==> src/rtl/mc_controller_if.sv <==
// ---------------------------------------------------------------------------
// mc_controller_if
//   Bundles the instruction fields, ALU zero flag and every datapath control
//   strobe exchanged between the multicycle MIPS control unit and its datapath.
//   Modports:
//     master : control unit side (reads op/funct/zero, drives controls)
//     slave  : datapath side (drives op/funct/zero, reads controls)
//   Signals:
//     op[5:0], funct[5:0], zero             instruction fields / ALU flag
//     pcen, memwrite, irwrite, regwrite     write enables
//     iord, memtoreg, regdst, alusrca       1-bit mux selects
//     alusrcb[1:0], pcsrc[1:0]              2-bit mux selects
//     alucontrol[2:0]                       ALU function code
//     state_o[3:0]                          current FSM state (debug)
// ---------------------------------------------------------------------------
interface mc_controller_if;
  logic [5:0] op;
  logic [5:0] funct;
  logic       zero;
  logic       pcen;
  logic       memwrite;
  logic       irwrite;
  logic       regwrite;
  logic       iord;
  logic       memtoreg;
  logic       regdst;
  logic       alusrca;
  logic [1:0] alusrcb;
  logic [1:0] pcsrc;
  logic [2:0] alucontrol;
  logic [3:0] state_o;

  modport master (
    input  op, funct, zero,
    output pcen, memwrite, irwrite, regwrite, iord, memtoreg, regdst,
           alusrca, alusrcb, pcsrc, alucontrol, state_o
  );

  modport slave (
    output op, funct, zero,
    input  pcen, memwrite, irwrite, regwrite, iord, memtoreg, regdst,
           alusrca, alusrcb, pcsrc, alucontrol, state_o
  );
endinterface

==> src/rtl/mc_controller.sv <==
// ---------------------------------------------------------------------------
// mc_controller
//   Main control unit of the multicycle MIPS core: a Moore FSM that sequences
//   fetch / decode / execute / memory / writeback and an ALU decoder that
//   produces the 3-bit ALU function code (010 add, 110 sub, 000 and, 001 or,
//   111 slt). The ALU zero flag resolves branches in the same cycle.
//   Ports:
//     clk   : system clock, rising edge
//     reset : synchronous, active-high; returns the FSM to FETCH and gates
//             all write enables low while asserted
//     bus   : mc_controller_if.master (instruction fields, zero flag,
//             datapath controls, state_o)
//   Configuration:
//     MC_CTRL_BNE_EN : when defined, op 000101 (bne) is executed through the
//                      BEQEX state with the branch sense inverted. When
//                      undefined, bne is treated as an illegal opcode.
// ---------------------------------------------------------------------------
module mc_controller (
  input  logic             clk,
  input  logic             reset,
  mc_controller_if.master  bus
);

  typedef enum logic [3:0] {
    FETCH   = 4'd0,
    DECODE  = 4'd1,
    MEMADR  = 4'd2,
    MEMRD   = 4'd3,
    MEMWB   = 4'd4,
    MEMWR   = 4'd5,
    RTYPEEX = 4'd6,
    RTYPEWB = 4'd7,
    BEQEX   = 4'd8,
    ADDIEX  = 4'd9,
    ADDIWB  = 4'd10,
    JEX     = 4'd11
  } state_t;

  localparam logic [5:0] OP_RTYPE = 6'b000000;
  localparam logic [5:0] OP_LW    = 6'b100011;
  localparam logic [5:0] OP_SW    = 6'b101011;
  localparam logic [5:0] OP_BEQ   = 6'b000100;
  localparam logic [5:0] OP_ADDI  = 6'b001000;
  localparam logic [5:0] OP_J     = 6'b000010;
`ifdef MC_CTRL_BNE_EN
  localparam logic [5:0] OP_BNE   = 6'b000101;
`endif

  state_t state_q, state_d;
  logic   illegal_q, illegal_d;   // unknown R-type funct seen in RTYPEEX

  logic       pcwrite;
  logic       branch;
  logic       take;
  logic       memwrite_raw;
  logic       irwrite_raw;
  logic       regwrite_raw;
  logic [2:0] funct_alu;
  logic       funct_bad;

  // ------------------------------------------------------------------------
  // State and flag registers
  // ------------------------------------------------------------------------
  always_ff @(posedge clk) begin
    if (reset) begin
      state_q   <= FETCH;
      illegal_q <= 1'b0;
    end else begin
      state_q   <= state_d;
      illegal_q <= illegal_d;
    end
  end

`ifdef MC_CTRL_BNE_EN
  // Remembers whether the instruction in flight is bne so BEQEX can invert
  // the branch condition; captured while the opcode is being decoded.
  logic ne_q, ne_d;

  always_ff @(posedge clk) begin
    if (reset) begin
      ne_q <= 1'b0;
    end else begin
      ne_q <= ne_d;
    end
  end

  always_comb begin
    ne_d = ne_q;
    if (state_q == DECODE) begin
      ne_d = (bus.op == OP_BNE);
    end
  end

  assign take = bus.zero ^ ne_q;
`else
  assign take = bus.zero;
`endif

  // ------------------------------------------------------------------------
  // R-type funct decode
  // ------------------------------------------------------------------------
  always_comb begin
    funct_alu = 3'b010;
    funct_bad = 1'b0;
    case (bus.funct)
      6'b100000: funct_alu = 3'b010;   // add
      6'b100010: funct_alu = 3'b110;   // sub
      6'b100100: funct_alu = 3'b000;   // and
      6'b100101: funct_alu = 3'b001;   // or
      6'b101010: funct_alu = 3'b111;   // slt
      default:   funct_bad = 1'b1;     // executes as add, writeback dropped
    endcase
  end

  // ------------------------------------------------------------------------
  // Next state and Moore outputs
  // ------------------------------------------------------------------------
  always_comb begin
    state_d         = FETCH;
    illegal_d       = illegal_q;
    pcwrite         = 1'b0;
    branch          = 1'b0;
    memwrite_raw    = 1'b0;
    irwrite_raw     = 1'b0;
    regwrite_raw    = 1'b0;
    bus.iord        = 1'b0;
    bus.memtoreg    = 1'b0;
    bus.regdst      = 1'b0;
    bus.alusrca     = 1'b0;
    bus.alusrcb     = 2'b00;
    bus.pcsrc       = 2'b00;
    bus.alucontrol  = 3'b000;

    case (state_q)
      FETCH: begin
        illegal_d      = 1'b0;
        irwrite_raw    = 1'b1;
        bus.alusrcb    = 2'b01;
        bus.alucontrol = 3'b010;
        pcwrite        = 1'b1;
        state_d        = DECODE;
      end
      DECODE: begin
        // Precompute the branch target into ALUOut for a possible beq.
        bus.alusrcb    = 2'b11;
        bus.alucontrol = 3'b010;
        case (bus.op)
          OP_LW, OP_SW: state_d = MEMADR;
          OP_RTYPE:     state_d = RTYPEEX;
          OP_BEQ:       state_d = BEQEX;
`ifdef MC_CTRL_BNE_EN
          OP_BNE:       state_d = BEQEX;
`endif
          OP_ADDI:      state_d = ADDIEX;
          OP_J:         state_d = JEX;
          default:      state_d = FETCH;   // skipped; PC already advanced
        endcase
      end
      MEMADR: begin
        bus.alusrca    = 1'b1;
        bus.alusrcb    = 2'b10;
        bus.alucontrol = 3'b010;
        state_d        = (bus.op == OP_LW) ? MEMRD : MEMWR;
      end
      MEMRD: begin
        bus.iord = 1'b1;
        state_d  = MEMWB;
      end
      MEMWB: begin
        bus.memtoreg = 1'b1;
        regwrite_raw = 1'b1;
        state_d      = FETCH;
      end
      MEMWR: begin
        bus.iord     = 1'b1;
        memwrite_raw = 1'b1;
        state_d      = FETCH;
      end
      RTYPEEX: begin
        bus.alusrca    = 1'b1;
        bus.alucontrol = funct_alu;
        illegal_d      = funct_bad;
        state_d        = RTYPEWB;
      end
      RTYPEWB: begin
        bus.regdst   = 1'b1;
        regwrite_raw = ~illegal_q;
        state_d      = FETCH;
      end
      BEQEX: begin
        bus.alusrca    = 1'b1;
        bus.alucontrol = 3'b110;
        bus.pcsrc      = 2'b01;
        branch         = 1'b1;
        state_d        = FETCH;
      end
      ADDIEX: begin
        bus.alusrca    = 1'b1;
        bus.alusrcb    = 2'b10;
        bus.alucontrol = 3'b010;
        state_d        = ADDIWB;
      end
      ADDIWB: begin
        regwrite_raw = 1'b1;
        state_d      = FETCH;
      end
      JEX: begin
        bus.pcsrc = 2'b10;
        pcwrite   = 1'b1;
        state_d   = FETCH;
      end
      default: begin
        state_d = FETCH;   // unused codes recover with everything idle
      end
    endcase
  end

  // Write enables are held low for the whole reset cycle so an instruction
  // interrupted by reset never commits a partial write.
  assign bus.memwrite = memwrite_raw & ~reset;
  assign bus.irwrite  = irwrite_raw  & ~reset;
  assign bus.regwrite = regwrite_raw & ~reset;
  assign bus.pcen     = (pcwrite | (branch & take)) & ~reset;
  assign bus.state_o  = state_q;

endmodule

==> src/flat_wrapper.sv <==
// flat-port wrapper written by rule: the top's interface ports become plain ports
module mc_controller_flat 
  (clk, reset, bus_op, bus_funct, bus_zero, bus_pcen, bus_memwrite, bus_irwrite, bus_regwrite, bus_iord, bus_memtoreg, bus_regdst, bus_alusrca, bus_alusrcb, bus_pcsrc, bus_alucontrol, bus_state_o);
  mc_controller_if bus_i ();
  input  logic clk;
  input  logic reset;
  input wire logic [$bits(bus_i.op)-1:0] bus_op;
  input wire logic [$bits(bus_i.funct)-1:0] bus_funct;
  input wire logic [$bits(bus_i.zero)-1:0] bus_zero;
  output wire logic [$bits(bus_i.pcen)-1:0] bus_pcen;
  output wire logic [$bits(bus_i.memwrite)-1:0] bus_memwrite;
  output wire logic [$bits(bus_i.irwrite)-1:0] bus_irwrite;
  output wire logic [$bits(bus_i.regwrite)-1:0] bus_regwrite;
  output wire logic [$bits(bus_i.iord)-1:0] bus_iord;
  output wire logic [$bits(bus_i.memtoreg)-1:0] bus_memtoreg;
  output wire logic [$bits(bus_i.regdst)-1:0] bus_regdst;
  output wire logic [$bits(bus_i.alusrca)-1:0] bus_alusrca;
  output wire logic [$bits(bus_i.alusrcb)-1:0] bus_alusrcb;
  output wire logic [$bits(bus_i.pcsrc)-1:0] bus_pcsrc;
  output wire logic [$bits(bus_i.alucontrol)-1:0] bus_alucontrol;
  output wire logic [$bits(bus_i.state_o)-1:0] bus_state_o;
  assign bus_i.op = bus_op;
  assign bus_i.funct = bus_funct;
  assign bus_i.zero = bus_zero;
  assign bus_pcen = bus_i.pcen;
  assign bus_memwrite = bus_i.memwrite;
  assign bus_irwrite = bus_i.irwrite;
  assign bus_regwrite = bus_i.regwrite;
  assign bus_iord = bus_i.iord;
  assign bus_memtoreg = bus_i.memtoreg;
  assign bus_regdst = bus_i.regdst;
  assign bus_alusrca = bus_i.alusrca;
  assign bus_alusrcb = bus_i.alusrcb;
  assign bus_pcsrc = bus_i.pcsrc;
  assign bus_alucontrol = bus_i.alucontrol;
  assign bus_state_o = bus_i.state_o;
  mc_controller u_core (.clk(clk), .reset(reset), .bus(bus_i));
endmodule
==> config.mk <==
export PLATFORM = asap7
export DESIGN_NAME = mc_controller_flat
export DESIGN_NICKNAME = d
export VERILOG_FILES = /design/src/rtl/mc_controller_if.sv /design/src/rtl/mc_controller.sv /design/src/flat_wrapper.sv
export SDC_FILE = /design/constraint.sdc
export NUM_CORES = 1
export LEC_CHECK = 0
export ABC_AREA = 1
export BUFFER_PORTS_ARGS = -buffer_cell BUFx2_ASAP7_75t_R
export CORE_ASPECT_RATIO = 1.4
export CORE_MARGIN = 3
export CORE_UTILIZATION = 45
export CORNER = WC
export DETAILED_ROUTE_END_ITERATION = 12
export PLACE_DENSITY = 0.78
export SLEW_MARGIN = 20
export SYNTH_ARGS = -nofsm -noshare
export SYNTH_HDL_FRONTEND = slang
export SYNTH_SLANG_ARGS = --single-unit
==> constraint.sdc <==
# times in ps, capacitances in fF
create_clock -name clk -period 290 [get_ports clk]
set_input_delay 0 -clock clk [delete_from_list [all_inputs] [get_ports clk]]
set_output_delay 0 -clock clk [all_outputs]
set_load 1 [all_outputs]
Yosys cells after proc, flatten, opt, wreduce, memory -nomap -nowiden

Index checks and enable logic that the tools add are counted.
W data, S select, Z words.

Flip-flop bits (word level): 5
Input port bits: 15
Output and inout port bits: 19
Word-level logic and storage cells: 60

Equal/unequal tests: 21
Muxes and demuxes: 18
Bitwise gates (word level): 8
Reduce and logical (&&, ||, !) cells: 11

Operators with widths:

| cell                 | count |
|---|---|
| $eq A6 B6 Y1 const B | 7 |
| $pmux W4 S6          | 1 |
| $pmux W4 S5          | 1 |
| $eq A4 B3 Y1 const B | 4 |
| $eq A4 B4 Y1 const B | 4 |
| $pmux W3 S4          | 1 |
| $reduce_or A2 Y1     | 5 |
| $mux W1              | 9 |
| $pmux W3 S3          | 1 |
| $eq A4 B2 Y1 const B | 2 |
| $reduce_or A4 Y1     | 2 |
| $eq A6 B2 Y1 const B | 1 |
| $eq A6 B3 Y1 const B | 1 |
| $eq A6 B4 Y1 const B | 1 |
| $logic_not A6 Y1     | 1 |
| $pmux W2 S3          | 1 |
| $and A1 B1 Y1        | 5 |
| $reduce_or A5 Y1     | 1 |
| $eq A4 B1 Y1 const B | 1 |
| $logic_not A4 Y1     | 1 |
| $pmux W1 S2          | 2 |
| $pmux W2 S2          | 1 |
| $mux W3              | 1 |
| $not A1 Y1           | 2 |
| 2 further kinds      | 2 |

Logic depth before layout (Yosys ltp)

Gate-level depths: netlist of run 1.

Depth after elaboration: 5
Mapped depth: 7
Depth with buffers taken out: 6

Worst setup path after synthesis of run 1

No wires, ideal clock.

Path type: register -> register
From: register u_core.state_q[3], in the netlist u_core.bus.state_o[3]
To: register u_core.state_q[0], in the netlist u_core.bus.state_o[0]
Setup time: 29.9 ps
Arrival time: 280.6 ps
Required time: 260.1 ps
Setup slack: -20.5 ps
Cell stages (with the launch flop): 6
Path buffers: 0
Clock period less this slack: 310.5 ps
Cell sequence: DFFHQNx1 > NAND2x2 > INVx1 > AND2x2 > NAND3x1 > AOI21x1

Word-level cells in the longest chain between the ends: 2
Elaborated cells on any way between the ends: 7
Those cells by class: 5 x eq/ne; 1 x mux; 1 x reduce/logical

RTL lines:

| what                                       | line                 | RTL |
|---|---|---|
| from (decl)                                | mc_controller.sv:49  | `state_t state_q, state_d;` |
| from (signal assigned)                     | mc_controller.sv:69  | `state_q <= state_d;` |
| $eq A4 B4 Y1, or another cell as far along | mc_controller.sv:134 | `case (state_q)` |
| $pmux W4 S6 *                              | mc_controller.sv:134 |  |

Every way passes the cells marked *; elsewhere a longest branch is shown, timed or not.
A chain may end at the register's enable or synchronous reset.

Final worst setup path of run 1

From: register u_core.state_q[3], in the netlist u_core.bus.state_o[3]
To: output port bus_alusrcb[0]

Word-level cells in the longest chain between the ends: 3
Elaborated cells on any way between the ends: 6
Those cells by class: 3 x eq/ne; 1 x mux; 2 x reduce/logical

RTL lines:

| what                                         | line                 | RTL |
|---|---|---|
| $eq A4 B2 Y1 or $eq A4 B4 Y1 (tied branches) | mc_controller.sv:134 |  |
| $reduce_or A2 Y1 (no line)                   | -                    |  |
| $pmux W2 S3 *                                | mc_controller.sv:134 |  |
| to (decl)                                    | flat_wrapper.sv:18   | `output wire logic [$bits(bus_i.alusrcb)-1:0] bus_alusrcb;` |

Marks and branches as above.

==> run metrics, run 1 <==
outcome=finished, violations left; failing checks=negative setup slack; CTS max path bufs=2; core area=22.5 µm²; Final GP Congestion=0.492; Placement Cell Area=15.5 µm²; GRT Total Usage=3.40%; Slew Viols, Final=0; synth warn=1; first-pass GRT wire length=511 µm; H-tree Lvls=1; Worst-Skew Late Latency=55 ps; area delta synth->final=68.8%; Die ar.=121 µm²; Slew HR=75.0%; Arrival @ worst endpoint=359 ps; drt wl/cell=1.71 µm; M3 Wirelength=178 µm; Initial DRC Count=4; Netlist cell types=24; layout net count=181; port buffer count=33; top cell type's share of synthesized area=13.2%; Post-Syn Area per Cell=0.111 µm²; Vias=1022; max cap viols=0; Final Setup Violations=19; crit path capture type=primary output; placement row count=20; die width=10.2 µm; worst slew pin tran=79.9 ps; Worst Hold Class=in2reg; RSZ-0062 raised after global routing=true; Crit Path Class=reg2out; Clk Tree Root Cell=BUFx2; dpl ws=-15.5 ps; register area share after synthesis=13.2%; Tcrit/Tclk final=124%; Synth area leaders=DFFHQNx1, AOI21x1, NAND3x1; vias in the first global route=1050; final setup margin=-68.7 ps; Clock Pin Slew Worst Setup and Hold Paths=24 ps; min Tclk post-route=359 ps; share of post-route cells with drive strength above 1=60.0%; largest area contributor in the netlist=DFFHQNx1; remaining global-route overflow=0; Max Fanout on Critical Path=4; WL M4=40 µm; clock sink count=5; CTS tree=built; Leakage Power=315 nW; die height=11.9 µm; fmax=2.79 GHz; Yosys reg bits=5; VDD IR max=2620 µV; vias per cell=4.99; largest net degree at the start of global routing=7; Initial Util=49.4%; gate count of the mapped netlist=100; CTS buffer count=3; drt pass-1 iters=2; post-route cell area=18.7 µm²; synthesized area=11.1 µm²; Hold Fails Final Rpt=0; Required @ worst endpoint=290 ps; DR DRC count=0; crit path launch type=register; Clock Skew=5.03 ps; M2 WL=100 µm; n_diodes=0; Synthesized Nets=115; Routed Antenna Nets=0; IO Count=34; Pwr Density=3800 mW/mm²; Final HPWL DP=273 µm; final WL=351 µm
## path summary, 6_finish.rpt
path                                 to             startpoint  slack (ps)  cells after the start
setup / recovery         bus_alusrcb[0]  u_core.bus.state_o[3]         -69                      6
hold / removal    u_core.bus.state_o[1]              bus_op[0]           5                      4
setup reg to reg  u_core.bus.state_o[1]  u_core.bus.state_o[1]         -37                      8
hold reg to reg        u_core.illegal_q       u_core.illegal_q         119                      3
## layout make-up
type                            instances  area [µm²]
Inverter                               19        1.08
Clock buffer                            4       0.423
Timing Repair Buffer                   65        5.80
Sequential cell                         5        1.47
Tap cell                               40        1.17
Multi-Input combinational cell         72        8.76
Fill cell                              98        3.75
## through the flow
step | util (%) | hold slack (ps) | setup TNS, ps | std cells | total power [mW]
2_1_floorplan | - | 22.6 | -29.2 | 100 | 0.0310
3_3_place_gp | 69.1 | 31.3 | -43.2 | 184 | 0.0391
3_5_place_dp | 69.1 | 31.9 | -75.5 | 184 | 0.0394
4_1_cts | 80.7 | 5.37 | -796 | 202 | 0.0699
5_1_grt | 83.3 | 8.41 | -1094 | 205 | 0.0732
6_report | 83.3 | 4.86 | -903 | 205 | 0.0711
## sequential cells by signal, indices dropped and copies added (netlist names)
register            cells
u_core.bus.state_o      4
u_core.illegal_q        1
## cells by family (layout without fill, tap and decap cells)
logic type | count (synthesis) | count (layout) | synth area share (%)
AOI/OAI and AO/OA | 20 | 20 | 20.7
DFF | 5 | 5 | 13.2
buffers and inverters | 23 | 88 | 13.4
xor gates and xnor gates | 1 | 1 | 1.45
and+or+nand+nor | 51 | 51 | 51.3
## critical path: stages, from the launching register on
cell and delay [ps]:
DFFHQNx2 122, NAND2x2 45, NOR2x2 28, BUFx2 33, BUFx3 27, BUFx6f 24, BUFx6f 23
## per-layer routing
layer | track usage (%) | share of wire (%) | vias up
M1 | - | - | 443
M2 | 4.96 | 28 | 513
M3 | 7.39 | 51 | 44
M4 | 1.95 | 11 | 22
M5 | 2.27 | 8.8 | 0
M6 | 0 | 0 | 0
M7 | 0 | 0 | -
## synthesized netlist by cell type
| master | n |
|---|---|
| AOI21x1 | 11 |
| NAND2x2 | 5 |
| INVx4 | 2 |
| AO21x1 | 3 |
| XOR2x2 | 1 |
| BUFx2 | 1 |
| INVx1 | 14 |
| NOR2x2 | 6 |
| AND2x2 | 4 |
| NOR3x1 | 1 |
| DFFHQNx1 | 5 |
| BUFx6f | 2 |
| INVx6 | 1 |
| AO22x1 | 1 |
| AND3x1 | 7 |
| INVx2 | 1 |
| OR3x1 | 1 |
| OAI21x1 | 4 |
| INVx3 | 1 |
| NAND3x1 | 7 |
| OAI22x1 | 1 |
| NAND2x1 | 9 |
| NOR2x1 | 11 |
| BUFx3 | 1 |
## power breakdown
| group | total (mW) | switching [mW] | internal, mW |
|---|---|---|---|
| registers | 0.0170 | 0.000275 | 0.0167 |
| clock network | 0.0270 | 0.00758 | 0.0194 |
| logic | 0.0271 | 0.0137 | 0.0132 |
## placed cells by master, fill, tap and decap left out, types with 3 or more instances in the layout
master | synthesis | layout
AND2x4 | 0 | 4
AND3x1 | 7 | 5
AO21x1 | 3 | 3
AOI21x1 | 11 | 11
BUFx2 | 1 | 43
BUFx3 | 1 | 13
BUFx6f | 2 | 12
DFFHQNx1 | 5 | 4
INVx1 | 14 | 12
NAND2x1 | 9 | 7
NAND2x2 | 5 | 7
NAND3x1 | 7 | 6
NOR2x1 | 11 | 11
NOR2x2 | 6 | 6
OAI21x1 | 4 | 4
## timing repair
item / CTS / global route
gates cloned: 0 / 0
gates resized for setup: 30 / 10
endpoints found under the setup margin: 20 / 20
setup buffers: 12 / 3
hold buffers: 2 / 0
pin swaps: 10 / 7
hold endpoints to repair: 1 / 0
No activity file was read; power rests on OpenSTA's default activity.
==> inputs of run 2 (changes only) <==
--- a/config.mk
+++ b/config.mk
@@ -7,10 +7,10 @@
 export LEC_CHECK = 0
 export ABC_AREA = 1
 export BUFFER_PORTS_ARGS = -buffer_cell BUFx2_ASAP7_75t_R
-export CORE_ASPECT_RATIO = 1.4
 export CORE_MARGIN = 3
 export CORE_UTILIZATION = 45
 export CORNER = WC
+export CTS_CLUSTER_DIAMETER = 30
 export DETAILED_ROUTE_END_ITERATION = 12
 export PLACE_DENSITY = 0.78
 export SLEW_MARGIN = 20
==> run 2 against run 1 <==
The flow still finishes with violations (negative setup slack). Critical endpoint is now bus_alusrcb[1]. Non-clock buffer count down 11. Cell count down 8.3%. Sequential power about the same. Design area down 7.2%. Maximum frequency up 0.97%.
==> run metrics, run 2 (synthesis gave the netlist of run 1 again) <==
placement row count=17 (was 20); final WL=328 µm (was 351 µm); die height=11.0 µm (was 11.9 µm); outcome=finished, violations left (unchanged); crit path capture type=primary output (unchanged); max reg flops=4 (unchanged); Worst Hold Class=in2reg (unchanged); min Tclk post-route=355 ps (was 359 ps); M2 Use GR=5.04% (was 4.96%); CP peak stage delay=122 ps (about the same); worst slew pin tran=80.6 ps (was 79.9 ps); largest net degree at the start of global routing=7 (unchanged); GRT Max-Usage Layer=M3 (unchanged); Hold Fails Final Rpt=0 (unchanged); final setup margin=-65.2 ps (was -68.7 ps); Worst-Skew Late Latency=54 ps (was 55 ps); port buffer count=33 (unchanged); worst path cell trace=NAND2x2 > INVx2 > AND2x4 > OR3x1 > BUFx2 (was NAND2x2 > NOR2x2 > BUFx2 > BUFx3 > BUFx6f > BUFx6f); critical path's slowest cell=DFFHQNx2 (unchanged); layout net count=170 (was 181); Clock Skew=3.88 ps (was 5.03 ps); Final HPWL DP=269 µm (was 273 µm); Reg area=1.47 µm² (unchanged); H-tree Lvls=1 (unchanged); remaining global-route overflow=0 (unchanged); Initial Util=49.1% (was 49.4%); Clk Tree Root Cell=BUFx2 (unchanged); CTS tree=built (unchanged); M4 Use GR=2.07% (was 1.95%); M3 Resource Use GR=6.42% (was 7.39%); most used cells in the layout excluding fill and tap cells=BUFx2, BUFx3, NOR2x1, INVx1, AOI21x1 (was BUFx2, BUFx3, INVx1, BUFx6f); cell total after placement=176 (was 184); clock sink count=5 (unchanged); Final Non-Filler Cells=188 (was 205); area delta synth->final=56.6% (was 68.8%); fmax=2.81 GHz (was 2.79 GHz); Initial DRC Count=12 (was 4); Tcrit/Tclk final=122% (was 124%); Final GP Congestion=0.485 (was 0.492); Leakage Power=283 nW (was 315 nW); Max Fanout on Critical Path=4 (unchanged); dpl ws=-13.4 ps (was -15.5 ps); CTS max path bufs=2 (unchanged); share of post-route cells with drive strength above 1=56.5% (was 60.0%); IO Count=34 (unchanged); Routed Antenna Nets=0 (unchanged); FILL cells=127 (was 98); Arrival @ worst endpoint=355 ps (was 359 ps); Pwr Density=3920 mW/mm² (was 3800 mW/mm²); Slew Viols, Final=0 (unchanged); most common cell after layout, fill and taps aside=BUFx2 (unchanged); n_diodes=0 (unchanged); Vias=1011 (was 1022); failing checks=negative setup slack (unchanged); vias in the first global route=1057 (was 1050); GRT Total Usage=3.29% (was 3.40%); Final Setup Violations=20 (was 19); die width=11.0 µm (was 10.2 µm); crit path launch type=register (unchanged); vias per cell=5.38 (was 4.99); RSZ-0062 raised after global routing=true (unchanged); first-pass GRT wire length=508 µm (was 511 µm); core area=22.6 µm² (was 22.5 µm²); CTS buffer count=3 (unchanged); area of the multi-input gates=8.62 µm² (was 8.76 µm²); drt wl/cell=1.74 µm (was 1.71 µm); Crit Path Class=reg2out (unchanged); max cap viols=0 (unchanged); Slew HR=74.8% (was 75.0%); VDD IR max=2520 µV (was 2620 µV); Clock Pin Slew Worst Setup and Hold Paths=22 ps (was 24 ps); DR DRC count=0 (unchanged); Die ar.=120 µm² (was 121 µm²); WHS=5.66 ps (was 4.86 ps); drt pass-1 iters=4 (was 2); Required @ worst endpoint=290 ps (about the same)
## run 2: worst paths after layout
kind	startpoint	endpoint	slack [ps]	cells after the start
min reg2reg	u_core.illegal_q	u_core.illegal_q	115	3
max reg2reg	u_core.bus.state_o[3]	u_core.bus.state_o[0]	-29	7
max	u_core.bus.state_o[3]	bus_alusrcb[1]	-65	5
min	bus_op[0]	u_core.bus.state_o[1]	6	4
## run 2: critical path: cells and delay by family, from the launching register on
kind / cells / cell delay, ps
buffers and inverters: 2 / 59
and+or+nand+nor: 3 / 119
DFF: 1 / 122
## run 2: final cells by class
cell class / count / share of cell area [%]
Tap cell: 34 / 5.71
Inverter: 19 / 6.30
Clock buffer: 4 / 2.44
Sequential cell: 5 / 8.49
Multi-Input combinational cell: 72 / 49.7
Timing Repair Buffer: 54 / 27.4
## run 2: repair_timing
item,in CTS,in global routing
hold buffers,2,0
pin swaps,8,4
gates resized for setup,31,4
setup endpoints to repair,20,20
endpoints found under the hold margin,1,0
setup buffers,8,2
## run 2: routing by layer
layer	wire length, µm	share of wire [%]	vias up
M2	98	30	521
M4	44	13	18
M3	150	46	50
M6	0	0	0
M5	35	11	0
M1	-	-	422
M7	0	0	-
## run 2: metrics by stage
step	instance area [µm²]	util, %	power (mW)	TNS [ps]
after floorplan	11.1	-	0.0310	-29.2
after global placement	15.2	67.4	0.0387	-45.9
after detailed placement	15.2	67.4	0.0391	-64.1
after CTS	17.4	77.2	0.0681	-681
after global routing	17.4	76.9	0.0704	-931
final	17.4	76.9	0.0680	-737
## run 2: power breakdown
| part | internal [mW] | switching, mW | total [mW] |
|---|---|---|---|
| combinational | 0.0110 | 0.0133 | 0.0245 |
| sequential | 0.0167 | 0.000272 | 0.0170 |
| clock | 0.0194 | 0.00710 | 0.0265 |
